**config.mk**
```make
export PLATFORM = ihp-sg13g2
export DESIGN_NAME = imm_ext_arbiter
export DESIGN_NICKNAME = d
export VERILOG_FILES = /design/src/rtl/imm_ext_arbiter.sv
export SDC_FILE = /design/constraint.sdc
export NUM_CORES = 1
export LEC_CHECK = 0
export BUFFER_PORTS_ARGS = -buffer_cell sg13g2_buf_2
export CORE_AREA = 20 20 111 132
export CTS_CLUSTER_DIAMETER = 200
export DETAILED_ROUTE_END_ITERATION = 12
export DIE_AREA = 0 0 131 152
export PLACE_DENSITY = 0.62
export SLEW_MARGIN = 10
export SYNTH_ARGS = -nofsm -noshare
export SYNTH_HDL_FRONTEND = slang
export SYNTH_SLANG_ARGS = --single-unit
```
**constraint.sdc**
```tcl
create_clock -name clk -period 2.5 [get_ports clk]
set_input_delay 0 -clock clk [delete_from_list [all_inputs] [get_ports clk]]
set_output_delay 0 -clock clk [all_outputs]
set_load 0.01 [all_outputs]
```
**src/rtl/imm_ext_arbiter.sv**
```systemverilog
// Shared 16->32 immediate-extension unit: two-requester round-robin arbiter
// feeding a single valid/ready output register.
//
// state    | meaning
// ---------+--------------------------------------------------------
// ST_EMPTY | output register holds no result (out_valid = 0)
// ST_FULL  | output register holds a result awaiting out_ready
module imm_ext_arbiter (
    input  logic        clk,
    input  logic        rst_n,
    input  logic        req0_valid,
    input  logic [15:0] req0_imm,
    input  logic [1:0]  req0_mode,
    output logic        req0_ready,
    input  logic        req1_valid,
    input  logic [15:0] req1_imm,
    input  logic [1:0]  req1_mode,
    output logic        req1_ready,
    output logic        out_valid,
    output logic [31:0] out_data,
    output logic        out_id,
    input  logic        out_ready
);

    typedef enum logic {
        ST_EMPTY = 1'b0,
        ST_FULL  = 1'b1
    } state_t;

    state_t      r_state;
    logic [31:0] r_out_data;
    logic        r_out_id;
    logic        r_last_grant;

    logic        w_load;
    logic        w_any_valid;
    logic        w_grant_id;
    logic        w_grant;
    logic [15:0] w_sel_imm;
    logic [1:0]  w_sel_mode;
    logic [31:0] w_ext;

    function automatic logic [31:0] f_extend(input logic [15:0] imm, input logic [1:0] mode);
        logic [31:0] v_res;
        case (mode)
            2'b00:   v_res = {16'h0000, imm};
            2'b01:   v_res = {{16{imm[15]}}, imm};
            2'b10:   v_res = {imm, 16'h0000};
            default: v_res = {{14{imm[15]}}, imm, 2'b00};
        endcase
        return v_res;
    endfunction

    // rst_n gates load so neither ready can rise while reset is held.
    assign w_load      = rst_n && ((r_state == ST_EMPTY) || out_ready);
    assign w_any_valid = req0_valid || req1_valid;

    always_comb begin
        w_grant_id = 1'b0;
        if (req0_valid && req1_valid) begin
            w_grant_id = ~r_last_grant;
        end else begin
            w_grant_id = req1_valid;
        end
    end

    assign w_grant    = w_load && w_any_valid;
    assign req0_ready = w_grant && !w_grant_id;
    assign req1_ready = w_grant && w_grant_id;

    assign w_sel_imm  = w_grant_id ? req1_imm  : req0_imm;
    assign w_sel_mode = w_grant_id ? req1_mode : req0_mode;
    assign w_ext      = f_extend(w_sel_imm, w_sel_mode);

    always_ff @(posedge clk or negedge rst_n) begin
        if (!rst_n) begin
            r_state      <= ST_EMPTY;
            r_out_data   <= 32'h0;
            r_out_id     <= 1'b0;
            r_last_grant <= 1'b1;
        end else begin
            case (r_state)
                ST_EMPTY: begin
                    if (w_grant) begin
                        r_state      <= ST_FULL;
                        r_out_data   <= w_ext;
                        r_out_id     <= w_grant_id;
                        r_last_grant <= w_grant_id;
                    end
                end
                ST_FULL: begin
                    if (out_ready) begin
                        if (w_grant) begin
                            r_out_data   <= w_ext;
                            r_out_id     <= w_grant_id;
                            r_last_grant <= w_grant_id;
                        end else begin
                            r_state <= ST_EMPTY;
                        end
                    end
                end
                default: r_state <= ST_EMPTY;
            endcase
        end
    end

    assign out_valid = (r_state == ST_FULL);
    assign out_data  = r_out_data;
    assign out_id    = r_out_id;

endmodule

```
# Word level (Yosys, flattened, before mapping)
# Index checks and enable logic that the tools add are counted.
[word_totals] romBits=0 memories=0 reg_bits=35 latchBits=0 out_inout_bits=36 wordCells=34 ram_bits=0
[classes] reduce_logical=9 eq_ne=3 n_mul=0 n_lt_le_gt_ge=0 addsub=0 shifts=0 muxes=16 bitwise=2 div=0
[ops] op="one-hot mux 32 bit (3 select lines)" n=1
[ops] op="2-to-1 mux 32 bit" n=2
[ops] op="one-hot mux 32 bit (2 select lines)" n=1
[ops] op="2-to-1 mux 16 bit" n=1
[ops] op="2-to-1 mux 1 bit" n=7
[ops] op="one-hot mux 1 bit (2 select lines)" n=3
[ops] op="logical AND 1 bit" n=5
[ops] op="== test 2 x 1 -> 1 bit, second input constant" n=1
[ops] op="== test 2 bit, second input constant" n=1
[ops] op="zero test 2 bit" n=1
[ops] op="logical OR 1 bit" n=2
[ops] op="2-to-1 mux 2 bit" n=1
[ops] op="!= test 2 bit, second input constant" n=1
[ops] op="inverter 1 bit" n=2
[ops] op="zero test 1 bit" n=1

# Longest topological paths before layout
# Gate-level depths: netlist of run 1.
[depth] ltp_word=8 ltp_mapped=8 ltp_nobuf=5

# Worst setup path after synthesis of run 1
# No wires, ideal clock.
[synth_timing] path_kind="reg2reg" startpoint="reg r_last_grant" endpoint="reg r_out_data[9] (netlist: out_data[9])" path_buffers=1 arrival_time_ns=0.837 setup_slack_ns=1.538 setup_time_ns=0.125 required_ns=2.375 stages_incl_launch_ff=7 synth_period_minus_slack_ns=0.962 cell_sequence="dfrbpq_1 nand2b_2 and2_1 buf_8 mux2_2 a221oi_1 a21oi_1"
[synth_via] elab_chain_len=8
[synth_lines] item="from (decl)" line_no="33" source="logic r_last_grant;"
[synth_lines] item="from (signal assigned)" line_no="88" source="r_last_grant <= w_grant_id;"
[synth_lines] item="from (signal assigned)" line_no="96" source="r_last_grant <= w_grant_id;"
[synth_lines] item="inverter 1 bit *" line_no="61" source="w_grant_id = ~r_last_grant;"
[synth_lines] item="2-to-1 mux 1 bit *" line_no="60" source="if (req0_valid && req1_valid) begin"
[synth_lines] item="2-to-1 mux 2 bit" line_no="72" source="assign w_sel_mode = w_grant_id ? req1_mode : req0_mode;"
[synth_lines] item="== test 2 bit, or another cell as far along" line_no="45" source="case (mode)"
[synth_lines] item="one-hot mux 32 bit (3 select lines) *" line_no="45"
[synth_lines] item="2-to-1 mux 32 bit *" line_no="84, 93"
[synth_lines] item="2-to-1 mux 32 bit" line_no="92" source="if (out_ready) begin"
[synth_lines] item="one-hot mux 32 bit (2 select lines) *" line_no="82" source="case (r_state)"
[synth_lines] item="to (signal assigned)" line_no="86" source="r_out_data <= w_ext;"
[synth_lines] item="to (signal assigned)" line_no="94" source="r_out_data <= w_ext;"
[synth_lines] item="to (decl)" line_no="31" source="logic [31:0] r_out_data;"
# Every way passes the cells marked *; elsewhere a longest branch is shown, timed or not. The select of a mux whose other input is x is not followed.
# A chain may end at the register's enable or synchronous reset.

# Final worst setup path of run 1
[layout_timing] startpoint="in out_ready" endpoint="reg r_out_data[4] (netlist: out_data[4])"
[layout_via] elab_chain_len=6
[layout_lines] item="from (decl)" line_no="22" source="input logic out_ready"
[layout_lines] item="logical OR 1 bit" line_no="55" source="assign w_load = rst_n && ((r_state == ST_EMPTY) || out_ready);"
[layout_lines] item="logical AND 1 bit" line_no="55"
[layout_lines] item="logical AND 1 bit" line_no="67" source="assign w_grant = w_load && w_any_valid;"
[layout_lines] item="2-to-1 mux 32 bit (2 in a row)"
[layout_lines] item="one-hot mux 32 bit (2 select lines)"
# Parallel ways exist; a longest one is shown, timed or not. The select of a mux whose other input is x is not followed.

==> results of run 1 <==
==> cells by family after synthesis <==
kind of cell | Yosys count
compound gates | 54
flops | 35
simple gates | 87
buf+inv | 35
mux | 32
==> area by class of cell <==
type / count / area (um2)
clock inverter: 5 / 27.22
inverter: 18 / 97.98
multi-input combinational: 173 / 1867
timing repair buffer: 99 / 865.5
clock buffer: 9 / 130.6
fill: 612 / 4899
sequential: 35 / 1715
==> placed cells by master, fill, tap and decap left out, types with 3 or more instances in the layout <==
master | netlist | final
mux2_1 | 23 | 23
a22oi_1 | 15 | 15
a21o_1 | 14 | 14
nand2b_1 | 4 | 4
nand4_1 | 3 | 3
buf_4 | 3 | 9
and3_1 | 3 | 3
a21oi_1 | 16 | 16
o21ai_1 | 7 | 7
dfrbpq_1 | 35 | 35
nand3_1 | 5 | 5
inv_1 | 18 | 23
buf_2 | 1 | 76
nand2_1 | 49 | 49
nor2_1 | 17 | 17
mux2_2 | 9 | 9
buf_1 | 4 | 22
nor2b_1 | 4 | 4
==> power breakdown <==
group          internal [mW]  switching (mW)
Sequential             0.874          0.0318
Combinational          0.167           0.168
Clock                  0.138           0.136
Total                   1.18           0.335
==> metal layers <==
layer	track usage (%)	wire length [um]
Metal4	0	88
Metal2	16.16	4937
Metal5	0	0
Metal3	10.15	4223
==> stage by stage <==
step	power [mW]	setup WS [ns]	cell area, um2
after floorplan	1.116	1.538	3974
after CTS	1.532	1.070	4703
after global placement	1.251	1.062	4529
after detailed placement	1.255	1.083	4529
after global routing	1.590	0.9585	4703
final	1.514	1.083	4703
==> worst max-delay path by stage <==
stage / start / to / slack, ns
floorplan: r_last_grant / out_data[9] / 1.54
global placement: rst_n / out_data[5] / 1.06
detailed placement: rst_n / out_data[5] / 1.08
CTS: out_ready / out_data[5] / 1.07
global route: out_valid / out_data[4] / 0.96
finish: out_ready / out_data[4] / 1.08
==> synth_stat cells, types with 4 or more instances <==
cell       n  area, um2
nand2_1   49      355.6
mux2_1    23      417.3
a21oi_1   16      145.2
o21ai_1    7      63.50
nor2_1    17      123.4
nand3_1    5      45.36
buf_1      4      29.03
buf_8      9      212.3
a21o_1    14      177.8
nand2b_1   4      36.29
a22oi_1   15      162.7
nor2b_1    4      36.29
dfrbpq_1  35       1715
inv_1     18      97.98
mux2_2     9      179.6
==> critical path: stages <==
cell and delay, ns:
dlygate4sd3_1 0.34, buf_2 0.07, nand2b_1 0.08, nor2b_1 0.26, buf_1 0.21, buf_1 0.18
buf_1 0.18, nor2_1 0.07, a21oi_1 0.07, a21o_1 0.08
==> sequential cells by signal (all words and copies together), names as in the netlist <==
register and cells:
r_last_grant 1, out_valid 1, out_id 1, out_data 32
==> out/metrics.yaml, run 1 <==
worst_slew_pin_slew_ns: 0.2609
drc: 0
clock.fmax_ghz: 0.7058
synth_comb_area_leader: "simple AND/OR/NAND/NOR gates"
reg2regPathDepth: 8
antenna_cells: 0
dieArea_mm2: 0.01991
routed_wl_mm: 9.249
finalCriticalPeriod_ns: 1.417
rsz0062_at_grt: "no"
clkTransAtPathRegs_ns: 0.05
maxCapViolations: 0
port_buffers: 76
path_max_fanout: 7
cts_tree: "built"
hold_violations: 0
gp_congestion: 0.5590
drv_fanout: 0
first_global_vias: 2134
grt_max_degree: 9
rr_endpoint: "out_data[4]"
grt-ovfl-total: 0
hpwl_mm: 7.520
synth-simple-area-share_pct: 17.40
finalCritPeriodShare_pct: 56.67
avgSynthCellArea_um2: 16.35
drive_gt1_share_pct: 28.32
utilization_pct: 48.98
ios: 77
final_net_count: 377
die_h_um: 152
row_count: 28
start_util_pct: 41.38
r2r_slack_ns: 1.11
cts_sinks: 35
grt_util_all_layers_pct: 6.397
wire_per_inst_um: 27.28
syn-cell-area_mm2: 0.003974
clk_latency_ns: 0.23
fin_cells: 339
clock_path_buffers: 2
ant_nets: 0
tap_cells: 0
yosysSeqAreaShare_pct: 43.16
p_per_area_mw_per_mm2: 321.8
finClkSkew_ns: 0.007690
start_kind: "primary input"
vdd_drop_max_uv: 4545
synth_xor_area_share_pct: 0
synth_cell_types: 23
whs_ns: 0.02774
dr.pass1.iters: 4
synthFlopType: "dfrbpq_1"
dp.cells: 324
grt_pass1_wl_mm: 14.03
max-slew-margin-rel_pct: 89.60
muxShareOfSynthArea_pct: 15.02
cts_setup_buffers: 0
tns_ns: 0
cp.arrival_ns: 1.53
p_leak_nw: 323.1
antenna_found_initial: 0
routed_via_density: 5.758
drt_iter0_drc: 89
cts_max_level: 3
via_count: 1952
cts_buffers: 9
syn_nets: 284
r2r-start: "out_valid"
outcome: "finished clean"
worst_ep_required_time_ns: 2.61
ctsResizeCount: 0
synth.ff_latch_count: 35
end_kind: "flop"
crit_type: "in2reg"
dieWidth_um: 131
min_path_type: "in2async"
drv_slew: 0
root_buffer: "buf_4"
coreArea_mm2: 0.009602
finalSetupViolCount: 0
cts_hold_repair.buffers: 1
netlist_instances: 243
synth_warnings: 1
area_growth_pct: 18.36
synth-compound-area-share_pct: 14.55
No activity file was read; power rests on OpenSTA's default activity.
==> run 2: changes to the inputs <==
PLACE_DENSITY = 0.65   (was 0.62)
clock period = 1.1 ns   (was 2.5 ns; I/O delays follow)
==> run 2 against run 1 <==
Net effect: die area unchanged; cell count increased by 5.3%; non-clock buffer count increased by 18; flip-flop and latch count unchanged; largest cell class unchanged.
==> out/metrics.yaml, run 2 (same netlist as run 1, synthesis figures left out) <==
min_path_type: "in2reg"
tap_cells: 0  # unchanged
drv_fanout: 0  # unchanged
r2r-start: "r_last_grant"
max-slew-margin-rel_pct: 91.15  # +1.6 points
routed_wl_mm: 9.295  # +0.50%
ant_nets: 0  # unchanged
grt-ovfl-total: 0  # unchanged
clock.fmax_ghz: 0.9481
die_h_um: 152  # unchanged
finalCriticalPeriod_ns: 1.055
end_kind: "flop"
path_max_fanout: 7  # unchanged
grt_pass1_wl_mm: 14.05  # +0.16%
holdPathStages: 3
cts_sinks: 35  # unchanged
dr.pass1.iters: 4  # unchanged
min_from: "req0_valid"
drc: 0  # unchanged
final_net_count: 395  # +4.8%
layout_commonest_cell: "buf_2"
setup_ws_ns: 0.04526  # -1.038 ns
p_total_mw: 3.519  # +130%
routed_via_density: 5.479  # -4.8%
hpwl_mm: 7.501  # -0.25%
crit_type: "reg2reg"
final_cell_mix: "83 x buf_2, 47 x nand2_1, 35 x dfrbpq_1"
cts_buffers: 9  # unchanged
vdd_drop_max_uv: 5965  # +31%
row_count: 28  # unchanged
drv_slew: 0  # unchanged
fin_cells: 357  # +5.3%
cts_max_level: 3  # unchanged
final_area_mm2: 0.004979  # +5.9%
clk_latency_ns: 0.23  # about the same
placed_area_mm2: 0.004685  # +3.4%
maxCapViolations: 0  # unchanged
clkTransAtPathRegs_ns: 0.05  # about the same
critPathLaunch: "r_last_grant"
dieWidth_um: 131  # unchanged
utilization_pct: 51.85  # +2.9 points
largest_reg_flops: 32  # unchanged
gp_congestion: 0.5562  # -0.50%
hold_violations: 0  # unchanged
antenna_cells: 0  # unchanged
root_buffer: "buf_4"
finClkSkew_ns: 0.008352  # +0.0006615 ns
port_buffers: 76  # unchanged
finalSetupViolCount: 0  # unchanged
coreArea_mm2: 0.009602  # unchanged
wire_per_inst_um: 26.04  # -4.6%
dieArea_mm2: 0.01991  # unchanged
drt_iter0_drc: 71  # -20%
reg2regPathDepth: 6  # -2
area_growth_pct: 25.30
ios: 77  # unchanged
tns_ns: 0  # unchanged
grt_util_all_layers_pct: 6.558  # +0.16 points
clock_path_buffers: 2  # unchanged
antenna_found_initial: 0  # unchanged
p_leak_nw: 311.6  # -3.6%
grt_max_degree: 9  # unchanged
start_kind: "flop"
worst_ep_required_time_ns: 1.21  # -1.40 ns
drive_gt1_share_pct: 32.21  # +3.9 points
cts_tree: "built"
cp.arrival_ns: 1.16  # -0.37 ns
p_per_area_mw_per_mm2: 706.8  # +120%
first_global_vias: 2151  # +0.80%
via_count: 1956  # +0.20%
dp.cells: 336  # +3.7%
worst_slew_pin_slew_ns: 0.2218  # -0.03903 ns
finalCritPeriodShare_pct: 95.89
rsz0062_at_grt: "yes"
start_util_pct: 41.38  # unchanged
outcome: "finished clean"
whs_ns: 0.04378  # +0.01604 ns
dp_slack_ns: 0.004770  # -1.078 ns
[run 2: cell count changes in the layout (fill, tap and decap cells not counted), sizes merged]
cell / change
dlygate4sd3: +2
buf: +16
[run 2: cell type report]
type / count / area (um2)
fillers: 605 / 4623
multi-input cells: 173 / 1878
flip-flops and latches: 35 / 1715
repair buffers: 117 / 1130
clock buffers: 9 / 130.6
inverters: 18 / 97.98
clock inverters: 5 / 27.22
[run 2: critical path, cell delays in order (launching register included)]
cell	delay (ns)
dfrbpq_1	0.19
nand2b_2	0.10
and2_2	0.15
buf_4	0.14
o21ai_1	0.08
a221oi_1	0.17
a21oi_1	0.10
[run 2: per-layer routing]
metal | vias to the layer above | wire (um) | part of all wire [%] | track usage, %
Metal2 | 847 | 5056 | 54 | 16.62
Metal4 | 0 | 201 | 2.2 | 0.09313
Metal1 | 1079 | - | - | -
Metal3 | 30 | 4037 | 43 | 10.30
Metal5 | - | 0 | 0 | 0
[run 2: timing repair]
action,4_1_cts,5_1_grt
setup buffers,0,4
hold buffers,3,0
pin swaps,0,5
resized for setup,1,10
endpoints found under the setup margin,3,31
endpoints found under the hold margin,3,0
[run 2: path summary, 6_finish.rpt]
path	slack, ns	to
worst max-delay path	0.05	out_data[9]
worst min-delay path	0.04	out_valid
worst max register to register	0.05	out_data[9]
worst min register to register	0.29	out_data[31]
max in group asynchronous	0.09	out_data[19]
min in group asynchronous	0.50	out_id
[run 2: power by group]
part | internal (mW) | switching, mW | total, mW
Clock | 0.313 | 0.325 | 0.639
Combinational | 0.433 | 0.393 | 0.827
Sequential | 1.99 | 0.0683 | 2.05
Total | 2.73 | 0.787 | 3.52
==> run 3: changes to the inputs <==
CTS_BUF_LIST = sg13g2_buf_8   (was unset)
SKIP_LAST_GASP = 1   (was unset)
==> run 3 against run 2 <==
Net effect: maximum frequency grew 0.17%; combinational power shrank 0.6%; non-clock buffer count decreased by 3.
==> out/metrics.yaml, run 3 (same netlist as run 1, synthesis figures left out) <==
hpwl_mm: 7.501  # unchanged
ios: 77  # unchanged
path_max_fanout: 5  # -2
max-slew-margin-rel_pct: 90.75  # -0.40 points
clock.fmax_ghz: 0.9497  # +0.17%
tap_cells: 0  # unchanged
finalSetupViolCount: 0  # unchanged
clock_path_buffers: 2  # unchanged
area_growth_pct: 25.94
die_h_um: 152  # unchanged
cts_max_level: 3  # unchanged
slowest_delay_ns: 0.21  # +0.02 ns
cp.arrival_ns: 1.10  # -0.06 ns
path_delay_family: "compound AO/OA/AOI/OAI gates"
port_buffers: 76  # unchanged
setup_ws_ns: 0.04705  # +0.001786 ns
top_layer: "Metal4"
cts_buffers: 9  # unchanged
grt_pass1_wl_mm: 14.03  # -0.11%
r2r-start: "r_last_grant"
first_global_vias: 2143  # -0.37%
dieWidth_um: 131  # unchanged
dr.pass1.iters: 4  # unchanged
fin_cells: 354  # -0.84%
row_count: 28  # unchanged
finalCriticalPeriod_ns: 1.053  # -0.001786 ns
whs_ns: 0.01276  # -0.03102 ns
start_util_pct: 41.38  # unchanged
finalCritPeriodShare_pct: 95.72  # -0.16 points
cts_tree: "built"
utilization_pct: 52.12  # +0.26 points
reg2regPathDepth: 5  # -1
min_path_type: "in2async"
crit_buf_inv: 0  # -1
wire_per_inst_um: 26.36  # +1.3%
drc: 0  # unchanged
wl_metal3_mm: 4.036  # about the same
finClkSkew_ns: 0.003129  # -0.005222 ns
start_kind: "flop"
maxCapViolations: 0  # unchanged
largest_reg_flops: 32  # unchanged
slowest_stage: "mux2_2"
clkTransAtPathRegs_ns: 0.03  # -0.02 ns
gp_congestion: 0.5562  # unchanged
clk_latency_ns: 0.17  # -0.06 ns
root_buffer: "buf_8"
wl_metal2_mm: 5.182  # +2.5%
via_count: 1951  # -0.26%
grt_max_degree: 9  # unchanged
r2r_slack_ns: 0.05  # about the same
rsz0062_at_grt: "yes"
coreArea_mm2: 0.009602  # unchanged
cts_sinks: 35  # unchanged
drt_iter0_drc: 68  # -4.2%
p_per_area_mw_per_mm2: 775.8  # +9.8%
drive_gt1_share_pct: 31.92  # -0.29 points
drv_slew: 0  # unchanged
routed_via_density: 5.511  # +0.59%
final_net_count: 392  # -0.76%
dieArea_mm2: 0.01991  # unchanged
grt-ovfl-total: 0  # unchanged
ant_nets: 0  # unchanged
antenna_found_initial: 0  # unchanged
tns_ns: 0  # unchanged
dp.cells: 336  # unchanged
worst_slew_pin_slew_ns: 0.2318  # +0.01003 ns
layout_commonest_cell: "buf_2"
end_kind: "flop"
crit_path_cell_trace: "nand2b_2 -> and2_2 -> mux2_2 -> a221oi_1 -> a21oi_1"
rr_endpoint: "out_data[9]"
worst_ep_required_time_ns: 1.15  # -0.06 ns
outcome: "finished clean"
metal4WireLength_um: 115  # -43%
hold_violations: 0  # unchanged
dp_slack_ns: 0.004770  # unchanged
p_leak_nw: 313.5  # +0.61%
grt_util_all_layers_pct: 6.583  # +0.025 points
antenna_cells: 0  # unchanged
final_cell_mix: "84 x buf_2, 48 x nand2_1, 35 x dfrbpq_1"
crit_type: "reg2reg"
vdd_drop_max_uv: 5657  # -5.2%
drv_fanout: 0  # unchanged
routed_wl_mm: 9.333  # +0.41%
[run 3: worst max path at each step]
stage	to	from	slack, ns	depth (start not counted)
after floorplan	out_data[9]	r_last_grant	0.14	6
after global placement	out_data[9]	r_last_grant	0.02	6
after detailed placement	out_data[3]	r_last_grant	0.005	5
after CTS	out_data[1]	r_last_grant	0.01	6
after global routing	out_data[25]	r_last_grant	-0.02	7
final	out_data[9]	r_last_grant	0.05	5
[run 3: layout make-up]
type	instances	area, um2
clock buffer	9	212.3
sequential	35	1715
multi-input combinational	173	1874
timing repair buffer	114	1078
clock inverter	5	27.22
fill	596	4598
inverter	18	97.98
[run 3: what timing repair did]
item	in CTS	in global routing
hold buffers	0	0
setup buffers	0	4
pin swaps	0	3
resized for setup	1	7
endpoints found under the setup margin	3	29
[run 3: where the power goes]
part | total (mW) | internal [mW] | switching, mW
registers | 2.06 | 1.99 | 0.0689
logic | 0.822 | 0.428 | 0.394
clock network | 1.00 | 0.614 | 0.387
total | 3.88 | 3.03 | 0.850
[run 3: metrics by stage]
step | area, um2 | power [mW]
2_1_floorplan | 3974 | 2.537
3_3_place_gp | 4685 | 2.873
3_5_place_dp | 4685 | 2.883
4_1_cts | 4930 | 3.894
5_1_grt | 5004 | 4.052
6_report | 5004 | 3.882
[run 3: routing by layer]
layer   GRT usage (%)  up-vias
Metal2          17.04      860
Metal3          10.14       20
Metal4              0        0
Metal5              0        -
Metal1              -     1071
